===== src/rtl/bus_arbiter_pkg.sv =====
// Shared constants and state encoding for the four-master round-robin bus arbiter.
package bus_arbiter_pkg;

    localparam int NUM_MASTERS = 4;
    localparam int IDX_W       = 2;
    localparam int ADDR_W      = 30;
    localparam int DATA_W      = 32;

    typedef enum logic {
        IDLE  = 1'b0,
        OWNED = 1'b1
    } arb_state_e;

endpackage


===== src/rtl/bus_arbiter_rr_pick.sv =====
// Combinational round-robin winner search: first requester at or above start, wrapping,
// ignoring any master flagged in the exclude mask.
module rr_pick
    import bus_arbiter_pkg::*;
(
    input  logic [NUM_MASTERS-1:0] req,
    input  logic [IDX_W-1:0]       start,
    input  logic [NUM_MASTERS-1:0] excl,
    output logic [IDX_W-1:0]       idx,
    output logic                   vld
);

    logic [IDX_W-1:0] pos;

    // Walk from the farthest offset down so the nearest eligible master is written last.
    always_comb begin
        idx = '0;
        vld = 1'b0;
        pos = '0;
        for (int k = NUM_MASTERS - 1; k >= 0; k--) begin
            pos = start + IDX_W'(k);
            if (req[pos] && !excl[pos]) begin
                idx = pos;
                vld = 1'b1;
            end
        end
    end

endmodule


===== src/rtl/bus_arbiter.sv =====
// Four-master round-robin bus arbiter with a registered one-hot grant and shared-bus mux.
// Optional ownership timeout is built when BUS_ARB_TIMEOUT_EN is defined.
module bus_arbiter
    import bus_arbiter_pkg::*;
#(
    parameter int TIMEOUT_CYC = 255
) (
    input  logic                          clk,
    input  logic                          rst,
    input  logic [NUM_MASTERS-1:0]        m_req,
    output logic [NUM_MASTERS-1:0]        m_grnt,
    input  logic [NUM_MASTERS*ADDR_W-1:0] m_addr,
    input  logic [NUM_MASTERS-1:0]        m_as,
    input  logic [NUM_MASTERS-1:0]        m_rw,
    input  logic [NUM_MASTERS*DATA_W-1:0] m_wr_data,
    output logic [NUM_MASTERS-1:0]        m_rdy,
    output logic [DATA_W-1:0]             m_rd_data,
    output logic [ADDR_W-1:0]             s_addr,
    output logic                          s_as,
    output logic                          s_rw,
    output logic [DATA_W-1:0]             s_wr_data,
    input  logic                          s_rdy,
    input  logic [DATA_W-1:0]             s_rd_data,
    output logic [IDX_W-1:0]              owner,
    output logic                          owner_vld,
    output logic                          timeout_err
);

    if (TIMEOUT_CYC < 1 || TIMEOUT_CYC > 255) begin : g_bad_timeout
        $error("bus_arbiter: TIMEOUT_CYC must be within 1..255");
    end

    arb_state_e             state_q, state_d;
    logic [IDX_W-1:0]       rr_q, rr_d;
    logic [IDX_W-1:0]       owner_q, owner_d;
    logic [NUM_MASTERS-1:0] grnt_q, grnt_d;
    logic                   owner_vld_q, owner_vld_d;
    logic                   timeout_err_q, timeout_err_d;

    logic                   owner_req;
    logic                   timeout_hit;
    logic [NUM_MASTERS-1:0] excl;
    logic [IDX_W-1:0]       pick_idx;
    logic                   pick_vld;

    assign owner_req = m_req[owner_q];
    assign excl      = (state_q == OWNED) ? (NUM_MASTERS'(1) << owner_q) : '0;

`ifdef BUS_ARB_TIMEOUT_EN
    logic [7:0] cnt_q, cnt_d;

    assign timeout_hit = (state_q == OWNED) && owner_req && (cnt_q == 8'(TIMEOUT_CYC - 1));

    always_comb begin
        if (grnt_d != grnt_q) begin
            cnt_d = '0;
        end else if (state_q == OWNED) begin
            cnt_d = cnt_q + 8'd1;
        end else begin
            cnt_d = cnt_q;
        end
    end

    always_ff @(posedge clk) begin
        if (rst) begin
            cnt_q <= '0;
        end else begin
            cnt_q <= cnt_d;
        end
    end
`else
    assign timeout_hit = 1'b0;
`endif

    rr_pick u_rr_pick (
        .req   (m_req),
        .start (rr_q),
        .excl  (excl),
        .idx   (pick_idx),
        .vld   (pick_vld)
    );

    always_comb begin
        state_d       = state_q;
        rr_d          = rr_q;
        owner_d       = owner_q;
        grnt_d        = grnt_q;
        owner_vld_d   = owner_vld_q;
        timeout_err_d = 1'b0;
        case (state_q)
            IDLE: begin
                if (pick_vld) begin
                    state_d     = OWNED;
                    grnt_d      = NUM_MASTERS'(1) << pick_idx;
                    owner_d     = pick_idx;
                    owner_vld_d = 1'b1;
                    rr_d        = pick_idx + IDX_W'(1);
                end
            end
            OWNED: begin
                if (!owner_req || timeout_hit) begin
                    timeout_err_d = timeout_hit;
                    // A timed-out master moves the pointer past itself even when another master wins.
                    if (timeout_hit) begin
                        rr_d = owner_q + IDX_W'(1);
                    end else if (pick_vld) begin
                        rr_d = pick_idx + IDX_W'(1);
                    end
                    if (pick_vld) begin
                        grnt_d  = NUM_MASTERS'(1) << pick_idx;
                        owner_d = pick_idx;
                    end else begin
                        state_d     = IDLE;
                        grnt_d      = '0;
                        owner_d     = '0;
                        owner_vld_d = 1'b0;
                    end
                end
            end
            default: begin
                state_d     = IDLE;
                grnt_d      = '0;
                owner_d     = '0;
                owner_vld_d = 1'b0;
            end
        endcase
    end

    always_ff @(posedge clk) begin
        if (rst) begin
            state_q       <= IDLE;
            rr_q          <= '0;
            owner_q       <= '0;
            grnt_q        <= '0;
            owner_vld_q   <= 1'b0;
            timeout_err_q <= 1'b0;
        end else begin
            state_q       <= state_d;
            rr_q          <= rr_d;
            owner_q       <= owner_d;
            grnt_q        <= grnt_d;
            owner_vld_q   <= owner_vld_d;
            timeout_err_q <= timeout_err_d;
        end
    end

    always_comb begin
        s_addr    = '0;
        s_as      = 1'b0;
        s_rw      = 1'b0;
        s_wr_data = '0;
        if (owner_vld_q) begin
            s_addr    = m_addr[owner_q*ADDR_W +: ADDR_W];
            s_as      = m_as[owner_q];
            s_rw      = m_rw[owner_q];
            s_wr_data = m_wr_data[owner_q*DATA_W +: DATA_W];
        end
    end

    assign m_grnt      = grnt_q;
    assign owner       = owner_q;
    assign owner_vld   = owner_vld_q;
    assign timeout_err = timeout_err_q;
    assign m_rdy       = {NUM_MASTERS{s_rdy}} & grnt_q;
    assign m_rd_data   = s_rd_data;

endmodule


===== config.mk =====
export PLATFORM = ihp-sg13g2
export DESIGN_NAME = bus_arbiter
export DESIGN_NICKNAME = d
export VERILOG_FILES = /design/src/rtl/bus_arbiter_pkg.sv /design/src/rtl/bus_arbiter_rr_pick.sv /design/src/rtl/bus_arbiter.sv
export SDC_FILE = /design/constraint.sdc
export NUM_CORES = 1
export LEC_CHECK = 0
export BUFFER_PORTS_ARGS = -buffer_cell sg13g2_buf_4
export CAP_MARGIN = 10
export CORE_AREA = 25 25 142 145
export DETAILED_ROUTE_END_ITERATION = 7
export DIE_AREA = 0 0 167 170
export PLACE_DENSITY_LB_ADDON = 0.15
export SETUP_SLACK_MARGIN = 0.05
export SLEW_MARGIN = 25
export SYNTH_ARGS = -nofsm -noshare
export SYNTH_HDL_FRONTEND = slang
export SYNTH_SLANG_ARGS = --single-unit

===== constraint.sdc =====
create_clock -name clk -period 1.4 [get_ports clk]
set_input_delay 0.28 -clock clk [delete_from_list [all_inputs] [get_ports clk]]
set_output_delay 0.28 -clock clk [all_outputs]
set_load 0.05 [all_outputs]

# Word-level counts from Yosys, hierarchy flattened
# Index checks and enable logic that the tools add are counted.
[totals]
regBits = 10
latchBits = 0
ram_bits = 0
romBits = 0
input_bits = 295
out_inout_bits = 108
word_cells = 87
mem_count = 0
[op_classes]
add_sub_neg = 4
n_mul = 1
n_div = 0
magnitude_cmp = 5
n_eq_ne = 3
n_shift = 4
n_mux = 53
bitwise = 2
reduce_logical = 10
[ops]
columns = ["op", "count"]
rows = [
  ["$shiftx A128 B8 Y32", 1],
  ["$shiftx A120 B8 Y30", 1],
  ["$mux W32", 1],
  ["$mux W30", 1],
  ["$bmux W1 S2", 11],
  ["$mux W1", 22],
  ["$mux W2", 9],
  ["$mux W4", 4],
  ["$lt A2 B3 Y1 const B", 5],
  ["$pmux W2 S2", 2],
  ["$pmux W4 S2", 1],
  ["$shl A1 B2 Y4 const A", 2],
  ["$mul A2 B4 Y6 const B", 1],
  ["$ne A2 B2 Y1 const B", 3],
  ["$add A2 B1 Y2 const B", 2],
  ["$add A2 B2 Y2 const B", 2],
  ["$and A4 B4 Y4", 1],
  ["$logic_and A1 B1 Y1", 4],
  ["$logic_not A1 Y1", 4],
  ["$pmux W1 S2", 2],
  ["$reduce_and A3 Y1", 1],
  ["$reduce_and A2 Y1", 1],
  ["$not A1 Y1", 1],
]

# Longest topological paths before layout
# Gate-level depths: netlist of run 1.
[depth]
word_depth = 14
depth_mapped = 8
mapped_depth_nobuf = 6

# Hierarchy
# From an unflattened synthesis of run 1, not the netlist that was laid out.
[unflattened]
hier_cells = 273
area_unflattened_um2 = 4755.5
[by_module_without_submodules]
columns = ["module", "instances", "cells_each", "area_per_inst_um2", "seq_area_each_um2"]
rows = [
  ["bus_arbiter", 1, 255, 4579.5, 489.9],
  ["rr_pick", 1, 18, 176.0, 0.0],
]

# Least setup slack after synthesis of run 1
# OpenSTA, ideal clock, no wires.
[synth_path]
path_kind = "flip-flop to output port"
startpoint = "reg owner_q[0] (netlist: owner[0])"
endpoint = "out s_addr[0]"
arrival_time_ps = 1324
required_time_ps = 1120
slack_ps = -204
stages_incl_launch_ff = 6
n_path_buf = 3
cell_sequence = "dfrbpq_1 buf_8 buf_2 buf_2 mux4_1 and2_1"
[synth_via]
elab_chain_len = 3
[synth_rtl]
columns = ["item", "line_no", "rtl"]
rows = [
  ["start, declared", "bus_arbiter.sv:35", "logic [IDX_W-1:0] owner_q, owner_d;"],
  ["start signal, assigned", "bus_arbiter.sv:140", "owner_q <= owner_d;"],
  ["$mul A2 B4 Y6", "bus_arbiter.sv:153", "s_addr = m_addr[owner_q*ADDR_W +: ADDR_W];"],
  ["$shiftx A120 B8 Y30", "bus_arbiter.sv:153", ""],
  ["$mux W30", "bus_arbiter.sv:152", "if (owner_vld_q) begin"],
  ["end, declared", "bus_arbiter.sv:18", "output logic [ADDR_W-1:0] s_addr,"],
]
# No other way between the ends.

# Final worst setup path of run 1
[layout_path]
startpoint = "reg owner_q[0] (netlist: owner[0])"
endpoint = "reg owner_q[0] (netlist: owner[0])"
[layout_via]
elab_chain_len = 13
elab_cells_between_ends = 35
classes_between = "eq/ne (2); shift (1); mux (23); reduce/logical (9)"
[layout_rtl]
columns = ["item", "line_no", "rtl"]
rows = [
  ["$shl A1 B2 Y4", "bus_arbiter.sv:47", "assign excl = (state_q == OWNED) ? (NUM_MASTERS'(1) << owner_q) : '0;"],
  ["$mux W4", "bus_arbiter.sv:47", ""],
  ["$bmux W1 S2", "bus_arbiter_rr_pick.sv:22", "if (req[pos] && !excl[pos]) begin"],
  ["$mux W1 (not written as such)", "bus_arbiter_rr_pick.sv:22", ""],
  ["$logic_not A1 Y1", "bus_arbiter_rr_pick.sv:22", ""],
  ["$logic_and A1 B1 Y1", "bus_arbiter_rr_pick.sv:22", ""],
  ["$mux W2 / $mux W1 (equally long branches) (4 in series)", "bus_arbiter_rr_pick.sv:22", ""],
  ["$mux W2", "bus_arbiter.sv:109", "if (pick_vld) begin"],
  ["$mux W2", "bus_arbiter.sv:101", "if (!owner_req || timeout_hit) begin"],
  ["$pmux W2 S2", "bus_arbiter.sv:90", "case (state_q)"],
]
# Parallel ways exist; a longest one is shown, timed or not. The select of a mux whose other input is x is not followed.
# A chain may end at the register's enable or synchronous reset.

==> metrics, run 1 <==
Worst-Skew Late Latency=around 0.17 ns; H-Tree Depth=1; clock power share=approximately 4%; GRT Resource Usage Total=between 10% and 20%; Max Root-Sink Buffers=2; initial core utilization=between 30 and 40%; Mapped Avg Cell Area=17.5 sq um; first-pass GRT wire length=roughly 35000 um; core area=~0.014 sq mm; fmax=around 0.72 GHz; Hold Vio Cnt, Final=0; gpl congestion=between 0.6 and 0.7; proportion of layout cells with a drive suffix above 1=roughly 65%; Post-route DRC=0; final wirelength=27000 um; unrepaired setup endpoints after global routing=yes; die footprint=between 0.02 and 0.03 sq mm; largest family of logic cells by synthesized area=multiplexers; outcome=finished, final reports clean; Metal4 WL post-DR=roughly 750 um; crit path time final=around 1.4 ns; Comb pwr share=between 80 and 90%; worst min path class=primary input to register; Die Span Y=approximately 170 um; internal power=around 2.3 mW; Well Taps=0; Placed Area=between 0.009 and 0.01 sq mm; xor/xnor share of the synthesized area=less than 1%; largest net degree at the start of global routing=9; fin area=0.0104 sq mm; clock sink total=10; DP Cell Count=about 590; Arrival @ worst endpoint=roughly 1.4 ns; CP max-delay cell=dfrbpq_2; Slew headroom=91.0%; nets@finish=between 900 and 1000; total grt overflow=0; CTS root buffer=buf_4; switching portion of total power=35.6%; Gate Count Post-Synth=267; post-DR wirelength/cell=44.5 um; hpwl dp=around 25000 um; simple-gate share of the synthesized area=a little under 20%; CTS tree=done; WHS=between 0.2 and 0.25 ns; Final setup violation count=0; post-synthesis mux area share=a little over half; endpoint class of the critical path=register; vias=~3400; Sequential Power Share=around 14%; DIE WIDTH=~170 um; Layout Skew=roughly 0.0045 ns; io pins=403; CP Class=register to register; CP peak stage delay=0.21 ns; period utilization=between 90% and 100%; CTS buffer count=3; CP top delay family=compound AO/OA/AOI/OAI gates; #FFs+latches synth=10; CP Buf/Inv Count=3; antenna violations before repair=0; worst path required time=1.44 ns; Synth cell types=26; most used cell, CP=buf_8; Leak=350 nW; post-synthesis sequential area ratio=a little over a tenth; number of port buffers=337; compound-gate portion of the synthesized area=approximately 3.8%; crit start category=register; IR drop worst, VDD=about 4.5 mV; Final Total Pwr=3.55 mW; Mapped Area=between 0.004 and 0.005 sq mm; Cell Rows=31; worst slew pin tran=0.226 ns; wire length on Metal2=~14000 um; vias per cell=5.64; Metal3 Routed Length=roughly 12000 um; max_cap viols=0; ant diodes=0; Ys Warns=1; Synth-to-Final Area Change=122%; DR iter-0 viols=180; pins over their fanout limit=0; number of global-route vias before repair=between 3000 and 4000; Power per Cell Area=~340 mW/mm^2; Cell Chain, Critical Path=buf_8, buf_8, nand3b_1, a22oi_1, nand3_1, o21ai_1, buf_2, nand2_2, a21oi_2; Worst-path clk slew=around 0.04 ns; Slew Limit Fails=0; number of nets with antenna violations after detailed routing=0; fin cells=about 600; post-layout util=between 70% and 80%; Max Fanout on Critical Path=5; drt pass-1 iters=4; Sw Pwr=approximately 1.3 mW
[stage by stage]
| stage | setup TNS (ns) | setup slack [ns] |
|---|---|---|
| floorplan | 0 | 0.0604 |
| global placement | 0 | 0.108 |
| detailed placement | 0 | 0.0948 |
| CTS | 0 | 0.00919 |
| global route | -0.186 | -0.0524 |
| finish | 0 | 0.0156 |
[cells by family after synthesis]
family / after synthesis
other: 2
AO/OA/AOI/OAI: 17
multiplexers: 67
flip-flops: 10
XOR/XNOR: 1
buffers and inverters: 66
AND/OR/NAND/NOR: 104
[final timing paths]
path / start / endpoint / slack, ns / cells after the start
hold / removal: rst / m_grnt[3] / 0.24 / 2
setup / recovery: owner[0] / owner[0] / 0.02 / 9
setup reg to reg: owner[0] / owner[0] / 0.02 / 9
hold reg to reg: m_grnt[1] / m_grnt[1] / 0.32 / 2
[power by group through the flow]
| stage | logic [mW] | clock network (mW) | registers (mW) |
|---|---|---|---|
| after floorplan | 1.72 | 0 | 0.524 |
| after global placement | 2.51 | 0 | 0.491 |
| after global routing | 3.02 | 0.156 | 0.497 |
| after CTS | 2.64 | 0.144 | 0.487 |
| after detailed placement | 2.55 | 0 | 0.493 |
| final | 2.92 | 0.142 | 0.490 |
[synth_stat cells (all sizes together)]
cell type  instances  share of area [%]
a21o               1               0.27
nand3b             2               0.54
and2              74                 14
nand2             13                2.0
a21oi              8                1.6
inv                5               0.58
a221oi             3               0.93
o21ai              4               0.78
nor2b              3               0.58
nor2               3               0.47
tiehi              1               0.16
tielo              1               0.16
nand3              5               0.97
mux2               2               0.78
a22oi              1               0.23
mux4              65                 53
buf               61                 11
or3                1               0.27
dfrbpq            10                 10
nor3               1               0.19
xnor2              1               0.31
nand2b             1               0.19
and4               1               0.31
[cells in the final DEF (no fill, tap or decap), types with 6 or more instances in the layout]
cell type	count
mux4_1	65
nand2_2	6
tiehi	10
nand2_1	7
buf_16	6
buf_2	12
buf_1	15
and2_1	71
dfrbpq_1	7
buf_4	314
buf_8	44
[layout make-up]
type	count	area (sq um)
repair buffers	388	6040
fillers	547	3240
tie cells	11	79.8
multi-input cells	189	3690
clock buffers	3	43.5
flip-flops and latches	10	495
inverters	5	27.2
[sequential cells by signal, summed over array words and instances (netlist names)]
name / count
owner: 2
owner_vld: 1
state_q: 1
rr_q: 2
m_grnt: 4
[metal layers]
layer / vias to the layer above / part of all wire, % / global-route usage [%]
Metal5: - / 0.11 / 0.0492
Metal2: 1631 / 53 / 28.9
Metal1: 1716 / - / -
Metal4: 2 / 2.8 / 0.111
Metal3: 71 / 44 / 19.1
[timing repair]
action,in CTS,in global routing
endpoints found under the setup margin,62,70
setup buffers,3,7
hold buffers,0,0
gates resized for setup,25,77
pin swaps,0,21
(Power assumes the default switching activity.)
==> inputs of run 2 (changes only) <==
--- a/config.mk
+++ b/config.mk
@@ -7,9 +7,9 @@
 export LEC_CHECK = 0
 export BUFFER_PORTS_ARGS = -buffer_cell sg13g2_buf_4
 export CAP_MARGIN = 10
-export CORE_AREA = 25 25 142 145
+export CORE_AREA = 22 22 129 153
 export DETAILED_ROUTE_END_ITERATION = 7
-export DIE_AREA = 0 0 167 170
+export DIE_AREA = 0 0 151 175
 export PLACE_DENSITY_LB_ADDON = 0.15
 export SETUP_SLACK_MARGIN = 0.05
 export SLEW_MARGIN = 25
==> constraint.sdc (replaced) <==
create_clock -name clk -period 1.4 [get_ports clk]
set_input_delay 0.14 -clock clk [delete_from_list [all_inputs] [get_ports clk]]
set_output_delay 0.14 -clock clk [all_outputs]
set_load 0.05 [all_outputs]
==> run 2 against run 1 <==
Global-route usage is 0.44 points higher; count of clock-buffer cells in the layout stayed put; sequential share of layout area is 0.35 points higher; die area is 6.9% lower; worst setup slack better by 0.10 ns; routed wire length is 6.0% lower; clock power hardly changed; via count is 0.12% higher; first-iteration DRC count is 1.1% higher; critical endpoint is now s_wr_data[8]; highest routed layer unchanged.
==> metrics, run 2 (synthesized netlist as in run 1, its figures left out) <==
max_cap viols=0 (unchanged); die footprint=0.0264 sq mm (was 0.0284 sq mm); Leak=356 nW (was 350 nW); Max Root-Sink Buffers=2 (unchanged); drt pass-1 iters=4 (unchanged); Final Total Pwr=3.21 mW (was 3.55 mW); CP max-delay cell=mux4_1 (was dfrbpq_2); CP peak stage delay=0.25 ns (was 0.21 ns); antenna violations before repair=0 (unchanged); Cell Chain, Critical Path=buf_2, buf_4, mux4_1, and2_1, buf_4 (was buf_8, buf_8, nand3b_1, a22oi_1, nand3_1, o21ai_1, buf_2, nand2_2, a21oi_2); Slew headroom=92.6% (was 91.0%); crit start category=register (unchanged); Arrival @ worst endpoint=1.14 ns (was 1.42 ns); Die Span Y=175 um (was 170 um); CTS buffer count=3 (unchanged); period utilization=91.7% (was 98.9%); Critical R2R Capture=owner[1] (was owner[0]); Worst Hold End=m_grnt[2] (was m_grnt[3]); CP Class=register to output pin (was register to register); worst slew pin tran=0.187 ns (was 0.226 ns); gpl congestion=0.601 (was 0.671); Hold Path Depth=2 (unchanged); worst path required time=1.26 ns (was 1.44 ns); total grt overflow=0 (unchanged); number of global-route vias before repair=3538 (was 3594); number of nets with antenna violations after detailed routing=0 (unchanged); Well Taps=0 (unchanged); endpoint class of the critical path=output pin (was register); vias per cell=5.69 (was 5.64); Cell Rows=34 (was 31); number of port buffers=337 (unchanged); unrepaired setup endpoints after global routing=yes (unchanged); first-pass GRT wire length=33400 um (was 34900 um); DR iter-0 viols=182 (was 180); setup tns final=0 ns (unchanged); most common cell after layout, fill and taps aside=buf_4 (unchanged); final worst setup slack=0.116 ns (was 0.0156 ns); Synth-to-Final Area Change=107% (was 122%); Worst-Skew Late Latency=0.17 ns (about the same); crit path time final=1.28 ns (was 1.38 ns); Worst R2R Path Depth=8 (was 9); CTS root buffer=buf_4 (unchanged); Layout Skew=0.00495 ns (was 0.00446 ns); clock sink total=10 (unchanged); Worst Min Path Start=rst (unchanged); DIE WIDTH=151 um (was 167 um); largest net degree at the start of global routing=9 (unchanged); r2r setup slk=0.14 ns (was 0.02 ns); IR drop worst, VDD=3.75 mV (was 4.52 mV); io pins=403 (unchanged); dpl ws=0.0540 ns (was 0.0948 ns); max FFs per register=4 (unchanged); initial core utilization=34.2% (was 34.4%); fmax=0.779 GHz (was 0.722 GHz); worst reg2reg startpoint=owner[0] (unchanged); Slew Limit Fails=0 (unchanged); pins over their fanout limit=0 (unchanged); vias=3424 (was 3420); final wirelength=25400 um (was 27000 um); core area=0.0137 sq mm (was 0.0136 sq mm); Power per Cell Area=332 mW/mm^2 (was 342 mW/mm^2); CTS tree=done (unchanged); Max Fanout on Critical Path=6 (was 5); Hold Buf Count CTS=0 (unchanged); post-DR wirelength/cell=42.1 um (was 44.5 um); worst min path class=primary input to register (unchanged); Final setup violation count=0 (unchanged); Hold Vio Cnt, Final=0 (unchanged); ant diodes=0 (unchanged); Worst-path clk slew=0.04 ns (about the same); Post-route DRC=0 (unchanged); H-Tree Depth=1 (unchanged); outcome=finished, final reports clean (unchanged); GRT Resource Usage Total=12.2% (was 11.7%); proportion of layout cells with a drive suffix above 1=60.6% (was 64.9%); nets@finish=899 (was 903); most used cell, CP=buf_4 (was buf_8); hpwl dp=23600 um (was 24800 um); WHS=0.101 ns (was 0.236 ns); most frequent cells in the layout=buf_4, and2_1, mux4_1 (unchanged)
==> run 2: cell count changes in the layout (fill, tap and decap cells not counted), sizes merged <==
cell,before,now
buf,391,387
==> run 2: power by group <==
| group | switching (mW) | total, mW | internal, mW |
|---|---|---|---|
| sequential | 0.0353 | 0.487 | 0.451 |
| combinational | 1.09 | 2.59 | 1.49 |
| clock | 0.0627 | 0.142 | 0.0786 |
| total | 1.19 | 3.21 | 2.02 |
==> run 2: through the flow <==
| stage | util, % | std cells | cell area (sq um) |
|---|---|---|---|
| floorplan | - | 276 | 4780 |
| global placement | 69.0 | 591 | 9450 |
| detailed placement | 69.0 | 591 | 9450 |
| CTS | 69.9 | 594 | 9570 |
| global route | 70.6 | 602 | 9670 |
| finish | 70.6 | 602 | 9670 |
==> run 2: metal layers <==
metal	vias to the layer above	wire [um]	global-route usage (%)
Metal1	1708	-	-
Metal2	1639	13400	30.8
Metal3	71	11100	18.5
Metal4	6	806	0.534
Metal5	-	80	0.152
==> run 2: layout make-up <==
cell class                 count  area [sq um]
timing repair buffer         384          5390
fill                         681          4020
multi-input combinational    189          3640
sequential                    10           495
tie                           11          79.8
clock buffer                   3          43.5
inverter                       5          27.2
==> run 2: worst max-delay path by stage <==
stage,from,endpoint,slack [ns],cells after the start
5_1_grt,state_q,owner[1],0.02,7
6_report,owner[0],s_wr_data[8],0.12,5
2_1_floorplan,owner[1],owner[1],0.08,8
4_1_cts,owner[0],s_wr_data[11],0.05,6
3_3_place_gp,owner[0],s_wr_data[12],0.07,6
3_5_place_dp,owner[0],s_wr_data[8],0.05,5
==> run 2: worst max-delay path, delay by kind of cell (launching register included) <==
| family | cells | cell delay (ns) |
|---|---|---|
| flops | 1 | 0.22 |
| simple gates | 1 | 0.08 |
| mux | 1 | 0.25 |
| buf+inv | 3 | 0.43 |
==> run 2: timing repair <==
action | CTS | global route
setup endpoints to repair | 57 | 53
resized for setup | 14 | 13
pin swaps | 0 | 4
setup buffers | 0 | 8
